<file path="src/rtl/vga_reg_snapshot.sv">
// vga_reg_snapshot: on each vertical sync start, reads five CPU registers
// through the register-file debug port (req/ack) into a shadow buffer and
// commits all 160 bits to the display bus in one edge, so the VGA text
// datapath never sees a half-updated register set.
module vga_reg_snapshot #(
  parameter logic [4:0] REG_BASE = 5'd1,
  parameter logic [7:0] TIMEOUT  = 8'd255
) (
  input  logic         CLK,
  input  logic         RST,
  input  logic         VS,
  input  logic         freeze,
  output logic         rf_req,
  output logic [4:0]   rf_addr,
  input  logic         rf_ack,
  input  logic [31:0]  rf_data,
  output logic [159:0] reg1to5,
  output logic         snap_valid,
  output logic [7:0]   frame_cnt,
  output logic         busy,
  output logic         err
);

  typedef enum logic [1:0] {
    ST_IDLE   = 2'd0,
    ST_REQ    = 2'd1,
    ST_COMMIT = 2'd2
  } state_e;

  state_e         state_q, state_d;
  logic [2:0]     k_q, k_d, k_inc;
  logic [7:0]     tc_q, tc_d, tc_inc;
  logic           vs_q;
  logic           vs_fall;
  logic           rf_req_q, rf_req_d;
  logic [4:0]     rf_addr_q, rf_addr_d;
  logic           busy_q, busy_d;
  logic           err_q, err_d;
  logic [159:0]   bus_q, bus_d;
  logic           snap_q, snap_d;
  logic [7:0]     fcnt_q, fcnt_d;
  logic           shadow_we;
  logic [31:0]    shadow_q [0:4];

  // VS is active-low; a start of vertical sync is a 1->0 transition
  assign vs_fall = vs_q & ~VS;
  assign k_inc   = k_q + 3'd1;
  assign tc_inc  = tc_q + 8'd1;

  assign rf_req     = rf_req_q;
  assign rf_addr    = rf_addr_q;
  assign busy       = busy_q;
  assign err        = err_q;
  assign reg1to5    = bus_q;
  assign snap_valid = snap_q;
  assign frame_cnt  = fcnt_q;

  // Next-state and next-output logic for the snapshot sequencer
  always_comb begin
    state_d   = state_q;
    k_d       = k_q;
    tc_d      = tc_q;
    rf_req_d  = 1'b0;
    rf_addr_d = rf_addr_q;
    busy_d    = 1'b0;
    err_d     = 1'b0;
    bus_d     = bus_q;
    snap_d    = snap_q;
    fcnt_d    = fcnt_q;
    shadow_we = 1'b0;
    case (state_q)
      ST_IDLE: begin
        // rf_ack is ignored here; only a VS start without freeze opens a read
        if (vs_fall && !freeze) begin
          state_d   = ST_REQ;
          k_d       = 3'd0;
          tc_d      = 8'd0;
          rf_req_d  = 1'b1;
          rf_addr_d = REG_BASE;
          busy_d    = 1'b1;
        end else begin
          state_d = ST_IDLE;
        end
      end
      ST_REQ: begin
        // A VS start here is deliberately dropped: no queuing across frames
        busy_d = 1'b1;
        if (rf_ack) begin
          shadow_we = 1'b1;
          tc_d      = 8'd0;
          if (k_q == 3'd4) begin
            state_d  = ST_COMMIT;
            rf_req_d = 1'b0;
          end else begin
            k_d       = k_inc;
            rf_req_d  = 1'b1;
            rf_addr_d = REG_BASE + {2'b00, k_inc};
          end
        end else begin
          if (tc_inc == TIMEOUT) begin
            // Give up on this frame; the partial shadow is never committed
            state_d  = ST_IDLE;
            err_d    = 1'b1;
            tc_d     = 8'd0;
            k_d      = 3'd0;
            rf_req_d = 1'b0;
            busy_d   = 1'b0;
          end else begin
            tc_d     = tc_inc;
            rf_req_d = 1'b1;
          end
        end
      end
      ST_COMMIT: begin
        state_d = ST_IDLE;
        k_d     = 3'd0;
        // freeze sampled here also covers a freeze raised mid-sequence
        if (!freeze) begin
          bus_d  = {shadow_q[4], shadow_q[3], shadow_q[2], shadow_q[1], shadow_q[0]};
          snap_d = 1'b1;
          fcnt_d = fcnt_q + 8'd1;
        end else begin
          bus_d = bus_q;
        end
      end
      default: begin
        state_d = ST_IDLE;
        k_d     = 3'd0;
        tc_d    = 8'd0;
      end
    endcase
  end

  // Sequencer state and all registered outputs, cleared asynchronously
  always_ff @(posedge CLK or posedge RST) begin
    if (RST) begin
      state_q   <= ST_IDLE;
      k_q       <= 3'd0;
      tc_q      <= 8'd0;
      vs_q      <= 1'b1;
      rf_req_q  <= 1'b0;
      rf_addr_q <= 5'd0;
      busy_q    <= 1'b0;
      err_q     <= 1'b0;
      bus_q     <= 160'd0;
      snap_q    <= 1'b0;
      fcnt_q    <= 8'd0;
    end else begin
      state_q   <= state_d;
      k_q       <= k_d;
      tc_q      <= tc_d;
      vs_q      <= VS;
      rf_req_q  <= rf_req_d;
      rf_addr_q <= rf_addr_d;
      busy_q    <= busy_d;
      err_q     <= err_d;
      bus_q     <= bus_d;
      snap_q    <= snap_d;
      fcnt_q    <= fcnt_d;
    end
  end

  // Shadow buffer capture; not reset because it is only read after a full refill
  always_ff @(posedge CLK) begin
    for (int i = 0; i < 5; i++) begin
      if (shadow_we && (k_q == 3'(i))) begin
        shadow_q[i] <= rf_data;
      end
    end
  end

endmodule

</file>
<file path="config.mk">
export PLATFORM = asap7
export DESIGN_NAME = vga_reg_snapshot
export DESIGN_NICKNAME = d
export VERILOG_FILES = /design/src/rtl/vga_reg_snapshot.sv
export SDC_FILE = /design/constraint.sdc
export NUM_CORES = 1
export LEC_CHECK = 0
export BUFFER_PORTS_ARGS = -buffer_cell BUFx2_ASAP7_75t_R
export CAP_MARGIN = 10
export CORE_MARGIN = 1
export CORE_UTILIZATION = 52
export CORNER = TC
export CTS_CLUSTER_DIAMETER = 5
export DETAILED_ROUTE_END_ITERATION = 7
export PLACE_DENSITY = 0.88
export SKIP_CTS_REPAIR_TIMING = 1
export SLEW_MARGIN = 20
export SYNTH_ARGS = -nofsm -noshare
export SYNTH_HDL_FRONTEND = slang
export SYNTH_SLANG_ARGS = --single-unit
</file>
<file path="constraint.sdc">
# times in ps, capacitances in fF
create_clock -name CLK -period 780 [get_ports CLK]
set_clock_uncertainty 20 [all_clocks]
set_input_delay 78 -clock CLK [delete_from_list [all_inputs] [get_ports CLK]]
set_output_delay 78 -clock CLK [all_outputs]
set_load 2 [all_outputs]
</file>
* Word-level counts from Yosys, hierarchy flattened
Memories as Yosys holds them, arrays and structs flattened. A register that Yosys moved wholly into a read port is not among the register bits.
Index checks and enable logic that the tools add are counted.
Widths: inputs -> output; s select.
** Storage, ports and cells
- Bits in registers :: 31
- Bits in writable memories :: 160
- Input bits :: 37
- Output and inout bits :: 177
- Logic and storage cells :: 103
- Memories :: 1
** Cells by class
- Add/sub/neg operators :: 4
- Equal/unequal tests :: 13
- Mux-type cells :: 52
- Bitwise operators :: 4
- Reduce and logical (&&, ||, !) cells :: 19
** Memory list
- shadow_q :: depth 5, bits a word 32, read ports 5, clocked after Yosys merged registers in 5, wr ports 1, RTL line 43 : logic [31:0] shadow_q [0:4];
** Operators with widths (number)
- $mux 32 :: 4
- $reduce_or 32->1 :: 4
- $mux 1 :: 25
- $mux 3 :: 8
- $mux 8 :: 3
- $pmux 8 s3 :: 1
- $add 8x1->8 const B :: 2
- $mux 5 :: 3
- $pmux 5 s2 :: 1
- $ne 3x3->1 const B :: 3
- $eq 8x8->1 const B :: 1
- $eq 3x2->1 const B :: 2
- $logic_and 1x1->1 :: 6
- $mux 2 :: 3
- $ne 2x2->1 const B :: 3
- $pmux 3 s2 :: 1
- $reduce_and 2->1 :: 3
- $add 1x3->4 const A :: 1
- $pmux 1 s2 :: 2
- $pmux 2 s2 :: 1
- $reduce_and 4->1 :: 1
- $add 3x1->3 const B :: 1
- $eq 3x1->1 const B :: 1
- $eq 3x3->1 const B :: 1
- 9 further kinds :: 11

* Logic depth before layout (Yosys ltp)
Gate-level depths: netlist of run 1.
- Depth after elaboration :: 10
- Depth in mapped cells :: 7
- Depth with buffers taken out :: 4

* Worst setup path before layout of run 1
Ideal clock, no wire load.
- Path type :: reg2reg
- Start point :: register state_q[0]
- End point :: memory shadow_q[2][3], in the netlist shadow_q[0][67]
- Setup time :: 20.0 ps
- Arrival :: 256.5 ps
- Path slack :: 483.4 ps
- Stages on the path, launching flop included :: 7
- Path buffers :: 2
- Period minus slack after synthesis :: 296.6 ps
- Path through :: DFFASRHQNx1 -> INVx1 -> BUFx3 -> AND4x1 -> BUFx2 -> AND3x1 -> AO21x1
** On the way
- Cells in the longest elaborated chain, start to end :: 10
- Elaborated cells between the ends (all ways) :: 32
** Ends and longest elaborated chain
- start: declaration :: RTL line 30 : state_e state_q, state_d;
- start signal: assignment :: RTL line 149 : state_q <= state_d;
- $eq 2x1->1 * :: RTL line 71 : case (state_q)
- $mux 1 * :: RTL line 71
- $logic_and 1x1->1 :: RTL line 166 : if (shadow_we && (k_q == 3'(i))) begin
- $mux 1 :: RTL line 166
- $mux 1 (not written as such) :: RTL line 167 : shadow_q[i] <= rf_data;
- $reduce_or 32->1 (no line)
- $mux 3 (no line) / $mux 1 (equally long branches) (4 in series)
- end: declaration :: RTL line 43
Mark *: on every way between the ends. The rest lies on a longest branch, timed or not.

* Worst setup path in the final report of run 1
- Start point :: register state_q[1]
- End point :: register bus_q[115], in the netlist reg1to5[115] (read register of shadow_q)
** On the way
- Cells in the longest elaborated chain, start to end :: 2
** Ends and longest elaborated chain
- $eq 2x2->1 :: RTL line 71
- $reduce_and 2->1 (no line)
- end: declaration :: RTL line 39 : logic [159:0] bus_q, bus_d;
Every way passes these cells.
A chain may end at the register's enable or synchronous reset.

==> results.txt, run 1 <==
----------------------------------------------------
[Outcome]
  Outcome ... finished clean

[Clock tree]
  CTS tree ... done
  Number of buffers created by CTS ... 45
  Bufs on Longest Clock Path ... 3
  Clock root buffer ... BUFx4
  Sink Count ... 350
  Clock slew seen by the registers of the worst setup and hold paths ... 16 ps
  Total number of H-tree levels ... 2
  Later-pin clock latency in the skew report ... 101 ps

[Finish]
  Share of cells above drive strength 1 ... 0.3071
  Utilization of the core after routing ... 0.6405
  Net count reported at finish ... 1872
  Fillcell total ... 1731
  Area taken by flip-flops and latches ... 118.7 um2
  Area taken by multi-input logic gates ... 67.65 um2
  Number of diodes added for antenna fixing ... 0
  Growth of design area from synthesis to finish ... 20.93%

[Floorplan]
  Number of top-level design ports ... 214
  Width of the die ... 21.73 um
  Floorplan die height ... 21.73 um
  Standard-cell row count ... 72
  Initial cell density of the core ... 0.5296
  Core footprint ... 382.1 um2
  Area of the die ... 472.1 um2

[Power]
  Standby leakage power ... 197.4 nW
  Comb power frac ... 0.279
  Power per standard cell area ... 7810 nW/um2
  Clock power frac ... 0.267
  Design Power ... 0.001912 W
  Switch share ... 0.3059
  Switching power ... 0.0005846 W
  Register share of total power ... 0.454
  Peak supply drop ... 2.358 mV
  Internal Dissipation ... 0.001327 W

[Synthesis]
  Count of cell types in the netlist ... 36
  Total of warnings raised by yosys ... 2
  Synth async-reset ratio ... 0.5429
  Fraction of synthesized cell area taken by the top area cell type ... 0.3559
  Mean instance size in the synthesized netlist ... 0.1469 um2
  Top post-synthesis cells by count ... 219 x INVx1, 190 x DFFASRHQNx1, 170 x AO21x1
  Most frequently used flop master after synthesis ... DFFASRHQNx1
  Post-synthesis sequential element count ... 350
  Cell area after technology mapping ... 202.4 um2
  Sequential fraction of the synthesis area ... 0.5864
  Cell accounting for the most synthesized area ... DFFASRHQNx1
  Largest cells by area after synthesis ... DFFASRHQNx1 36%, DFFHQNx1 23%, OA21x2 8.1%, AO21x1 7.3%, NAND2x1 7.0%
  Synthesized netlist cell count ... 1378
  Leading cell type by number of instances after synthesis ... INVx1

[Route]
  Sum of routed wire segments on M2 ... 1368 um
  Number of optimization iterations in the first detailed-route pass ... 4
  Routed WL ... 4057 um
  1st-iter DRT viols ... 340
  M4 wire len ... 542 um
  Count of nets left with antenna violations after detail routing ... 0
  Routed length per placed instance ... 2.015 um
  Total number of vias ... 13396
  DRC ... 0
  Routed M3 length ... 1999 um
  Average via count per standard cell ... 6.655

[STA]
  Pin slew with the least headroom to its limit ... 232.8 ps
  Min cycle time layout ... 476.1 ps
  Highest Clock Rate ... 2100 MHz
  Unrepaired setup endpoints after global routing ... no
  Hold Violations, Final ... 0
  Worst slew margin relative to its limit ... 0.2725
  Share of the clock period used by the worst path after layout ... 0.6104
  Final number of max-transition violations ... 0
  Setup-failing EPs final ... 0
  Sum Neg Setup Slack ... 0 ps

[GRT]
  Vias in the first global route ... 12251
  Overall Global Routing Usage ... 0.09941
  Global-route wire length before repair ... 6161 um
  Maximum number of pins on one net before global-route repair ... 121
  Gr ovfl total ... 0

[Worst setup path]
  Required time of the critical path ... 836 ps
  Maximum fanout count along the critical path ... 120
  Worst path arrival time ... 533 ps
  Type of the worst setup path ... reg -> reg
  CP Cell Sequence ... INVx1 > AND3x1 > BUFx10 > OA21x2
  CP startpoint kind ... register
  Kind of end point of the critical path ... register
  Worst stage delay on the critical path ... 112 ps
  CP max-delay cell ... AND3x1

[Place]
  Final HPWL from detailed placement ... 2650 um
  Count of input and output buffers ... 212
  Routability congestion estimate from global placement ... 0.5493

[Run]
  Count of max-cap constraint violations ... 0

[Worst hold path]
  Type of the most critical hold path ... in -> async

----------------------------------------------------
cell families after synthesis:
logic type | Yosys count | synth area share
AOI/OAI and AO/OA | 351 | 0.1671
xor gates and xnor gates | 7 | 0.005547
buffers and inverters | 300 | 0.07888
DFF | 350 | 0.5864
other | 2 | 0.0004322
and+or+nand+nor | 368 | 0.1617
worst max-delay path: cells and delay by family (launching register included):
family / cells / cell delay [ps]
AOI/OAI and AO/OA: 1 / 50
buffers and inverters: 2 / 102
DFF: 1 / 98
and+or+nand+nor: 1 / 112
routing by layer:
| metal | GRT usage | part of all wire |
|---|---|---|
| M2 | 0.2288 | 0.34 |
| M3 | 0.2017 | 0.49 |
| M4 | 0.03316 | 0.13 |
| M5 | 0.02455 | 0.036 |
| M6 | 0 | 0 |
| M7 | 0 | 0 |
layout by cell type, fill, tap and decap left out, types with 2 or more instances in the layout:
| cell type | n |
|---|---|
| INVx6 | 2 |
| AND3x1 | 39 |
| OR4x2 | 3 |
| OAI21x1 | 8 |
| AND4x1 | 2 |
| DFFHQNx1 | 160 |
| BUFx10 | 13 |
| XNOR2x2 | 6 |
| OA211x2 | 5 |
| DFFASRHQNx1 | 190 |
| AND5x1 | 7 |
| OR5x1 | 2 |
| BUFx8 | 44 |
| AND2x2 | 6 |
| OR2x2 | 2 |
| INVx1 | 218 |
| INVx3 | 3 |
| BUFx4 | 5 |
| BUFx24 | 2 |
| AO21x1 | 170 |
| OR3x1 | 12 |
| TIEHIx1 | 190 |
| NAND2x1 | 162 |
| BUFx6f | 7 |
| BUFx4f | 3 |
| OA21x2 | 161 |
| INVx5 | 4 |
| BUFx2 | 290 |
| AO222x2 | 2 |
| BUFx3 | 9 |
| NOR2x1 | 129 |
power by group through the flow:
| stage | clock network [W] | logic (W) | registers, W |
|---|---|---|---|
| CTS | 0.000513 | 0.000526 | 0.000868 |
| global route | 0.000532 | 0.000559 | 0.000878 |
| global placement | 0 | 0.000513 | 0.000877 |
| finish | 0.000511 | 0.000533 | 0.000868 |
| detailed placement | 0 | 0.000522 | 0.000881 |
| floorplan | 0 | 0.000424 | 0.000866 |
sequential cells by signal, summed over array words and instances, names as in the netlist:
register / count
rf_addr: 4
k_q: 3
rf_req: 1
busy: 1
frame_cnt: 8
reg1to5: 160
vs_q: 1
err: 1
snap_valid: 1
state_q: 2
shadow_q: 160
tc_q: 8
stage by stage:
stage / std cells / hold WS (ps) / setup WS, ps / instance area [um2]
2_1_floorplan: 1567 / 33.90 / 319.8 / 210.7
3_3_place_gp: 1856 / 36.38 / 340.6 / 225.6
3_5_place_dp: 1858 / 36.01 / 338.9 / 225.9
4_1_cts: 1939 / -42.87 / 330.4 / 239.2
5_1_grt: 2013 / -0.06375 / 302.7 / 244.8
6_report: 2013 / 6.185 / 303.9 / 244.8
final timing paths:
check                                       start                          to  slack, ps  cells past startpoint
max                        state_q[1]$_DFFE_PP0P_    reg1to5[115]$_DFFE_PP0P_        304                      4
min                                           RST    reg1to5[101]$_DFFE_PP0P_          6                      4
max reg2reg                state_q[1]$_DFFE_PP0P_    reg1to5[115]$_DFFE_PP0P_        304                      4
min reg2reg                snap_valid$_DFFE_PP0P_      snap_valid$_DFFE_PP0P_         37                      1
max in group asynchronous                     RST     reg1to5[26]$_DFFE_PP0P_        579                      5
min in group CLK                      rf_data[26]  shadow_q[0][154]$_DFFE_PP_          9                      3
layout make-up:
class | instances | area share
Clock buffer | 71 | 0.04950
Clock inverter | 10 | 0.004885
Inverter | 219 | 0.03938
Multi-Input combinational cell | 726 | 0.2764
Sequential cell | 350 | 0.4849
Tap cell | 144 | 0.01716
Tie cell | 191 | 0.03413
Timing Repair Buffer | 302 | 0.09364
Note: power is estimated with default switching activity, not from simulation.
==> run 2: changes to the inputs <==
--- a/config.mk
+++ b/config.mk
@@ -8,11 +8,11 @@
 export BUFFER_PORTS_ARGS = -buffer_cell BUFx2_ASAP7_75t_R
 export CAP_MARGIN = 10
 export CORE_MARGIN = 1
-export CORE_UTILIZATION = 52
+export CORE_UTILIZATION = 58
 export CORNER = TC
 export CTS_CLUSTER_DIAMETER = 5
 export DETAILED_ROUTE_END_ITERATION = 7
-export PLACE_DENSITY = 0.88
+export PLACE_DENSITY = 0.93
 export SKIP_CTS_REPAIR_TIMING = 1
 export SLEW_MARGIN = 20
 export SYNTH_ARGS = -nofsm -noshare
==> constraint.sdc (replaced) <==
# times in ps, capacitances in fF
create_clock -name CLK -period 440 [get_ports CLK]
set_clock_uncertainty 20 [all_clocks]
set_input_delay 44 -clock CLK [delete_from_list [all_inputs] [get_ports CLK]]
set_output_delay 44 -clock CLK [all_outputs]
set_load 2 [all_outputs]
==> run 2 against run 1 <==
Final area grew 2.0%. First-iteration DRC count up 35%. Global-route usage up 1.1 points. Highest routed layer is now M6.
==> results.txt, run 2 (same netlist as run 1, synthesis figures left out) <==
----------------------------------------------------
[STA]
  Worst slew margin relative to its limit ... 0.3063
  Unrepaired setup endpoints after global routing ... no
  Smallest hold slack ... 7.079 ps
  Setup-failing EPs final ... 0
  Sum Neg Setup Slack ... 0 ps
  Final number of max-transition violations ... 0
  Min cycle time layout ... 375.7 ps
  Final setup margin ... 64.30 ps
  Hold Violations, Final ... 0
  Pin slew with the least headroom to its limit ... 222.0 ps
  Share of the clock period used by the worst path after layout ... 0.8539
  Highest Clock Rate ... 2662 MHz

[GRT]
  Global-route wire length before repair ... 6201 um
  Overall Global Routing Usage ... 0.1100
  Gr ovfl total ... 0
  Vias in the first global route ... 12260
  Maximum number of pins on one net before global-route repair ... 85

[Route]
  DRC ... 0
  Routed M3 length ... 2266 um
  Routed length per placed instance ... 2.103 um
  Total number of vias ... 14273
  1st-iter DRT viols ... 459
  Routed WL ... 4386 um
  Sum of routed wire segments on M2 ... 1327 um
  M4 wire len ... 655 um
  Number of optimization iterations in the first detailed-route pass ... 4
  Count of nets left with antenna violations after detail routing ... 0
  Average via count per standard cell ... 6.842

[Finish]
  Most common cell after layout, fill and taps aside ... BUFx2
  Number of diodes added for antenna fixing ... 0
  Share of cells above drive strength 1 ... 0.3359
  Commonest cells after routing, fill and taps aside ... 368 x BUFx2, 218 x INVx1, 190 x DFFASRHQNx1, 190 x TIEHIx1, 170 x AO21x1
  Area taken by flip-flops and latches ... 118.7 um2
  Area taken by multi-input logic gates ... 67.65 um2
  Fillcell total ... 1334
  Net count reported at finish ... 1953
  Growth of design area from synthesis to finish ... 23.38%

[Floorplan]
  Core footprint ... 342.0 um2
  Initial cell density of the core ... 0.5917
  Width of the die ... 20.68 um
  Floorplan die height ... 20.68 um
  Number of top-level design ports ... 214
  Area of the die ... 427.6 um2
  Standard-cell row count ... 68

[Place]
  Final HPWL from detailed placement ... 2702 um
  Count of input and output buffers ... 212
  Routability congestion estimate from global placement ... 0.5644
  Worst slack at placement ... 91.00 ps

[Clock tree]
  Total number of H-tree levels ... 2
  Bufs on Longest Clock Path ... 3
  CTS tree ... done
  Later-pin clock latency in the skew report ... 98 ps
  Sink Count ... 350
  Clock slew seen by the registers of the worst setup and hold paths ... 16 ps
  Number of buffers created by CTS ... 43
  Clock root buffer ... BUFx4

[Worst setup path]
  Required time of the critical path ... 511 ps
  Kind of end point of the critical path ... register
  CP max-delay cell ... DFFASRHQNx1
  Worst path arrival time ... 447 ps
  CP startpoint kind ... register
  Setup slack of the worst register-to-register path ... 64 ps
  CP Cell Sequence ... INVx1 > AND5x1 > BUFx6f > NOR2x1 > AO21x1 > BUFx2
  Type of the worst setup path ... reg -> reg
  Maximum fanout count along the critical path ... 65
  Worst stage delay on the critical path ... 76 ps

[Power]
  Register share of total power ... 0.453
  Design Power ... 0.003412 W
  Switch share ... 0.3096
  Standby leakage power ... 203.5 nW
  Switching power ... 0.001056 W
  Clock power frac ... 0.251
  Internal Dissipation ... 0.002356 W
  Power per standard cell area ... 13660 nW/um2
  Peak supply drop ... 4.413 mV
  Comb power frac ... 0.296

[Run]
  Count of max-cap constraint violations ... 0

[Worst hold path]
  Type of the most critical hold path ... in -> reg

[Outcome]
  Outcome ... finished clean

----------------------------------------------------
==> run 2: cell types whose count changed in the layout (fill, tap and decap cells not counted), sizes merged <==
cell	before	now
BUF	373	455
CKINVDC	1	0
==> run 2: critical path, delay by kind of cell (launching register included) <==
kind / cells / cell delay (ps)
buffers and inverters: 3 / 126
AO/OA/AOI/OAI: 1 / 28
AND/OR/NAND/NOR: 2 / 83
flip-flops: 1 / 76
==> run 2: worst paths after layout <==
kind,from,to,cells past startpoint
hold / removal,rf_data[23],shadow_q[0][151]$_DFFE_PP_,5
hold reg to reg,snap_valid$_DFFE_PP0P_,snap_valid$_DFFE_PP0P_,1
setup reg to reg,state_q[0]$_DFFE_PP0P_,shadow_q[0][111]$_DFFE_PP_,6
min in group asynchronous,RST,reg1to5[97]$_DFFE_PP0P_,6
max in group asynchronous,RST,reg1to5[157]$_DFFE_PP0P_,7
setup / recovery,state_q[0]$_DFFE_PP0P_,shadow_q[0][111]$_DFFE_PP_,6
==> run 2: through the flow <==
| stage | utilization | area (um2) | instances |
|---|---|---|---|
| floorplan | - | 210.7 | 1567 |
| global placement | 0.6625 | 226.6 | 1860 |
| detailed placement | 0.6625 | 226.6 | 1860 |
| CTS | 0.6983 | 238.8 | 1939 |
| global route | 0.7300 | 249.7 | 2086 |
| finish | 0.7300 | 249.7 | 2086 |
==> run 2: area by class of cell <==
cell class / count / area share
tie cells: 191 / 0.03346
flip-flops and latches: 350 / 0.4753
clock inverters: 9 / 0.003095
clock buffers: 70 / 0.04590
repair buffers: 385 / 0.1168
well taps: 136 / 0.01588
multi-input cells: 726 / 0.2709
inverters: 219 / 0.03860
==> run 2: layer usage <==
metal,track usage,share of wire
M2,0.2502,0.30
M3,0.2287,0.52
M4,0.03411,0.15
M5,0.02611,0.031
M6,0,0.00046
M7,0,0
==> run 2: power groups by stage <==
stage	Sequential (W)	Clock, W	Combinational (W)
after global routing	0.00156	0.000886	0.00105
after detailed placement	0.00156	0	0.000927
after CTS	0.00154	0.000855	0.000934
after global placement	0.00156	0	0.000908
final	0.00155	0.000855	0.00101
after floorplan	0.00154	0	0.000752
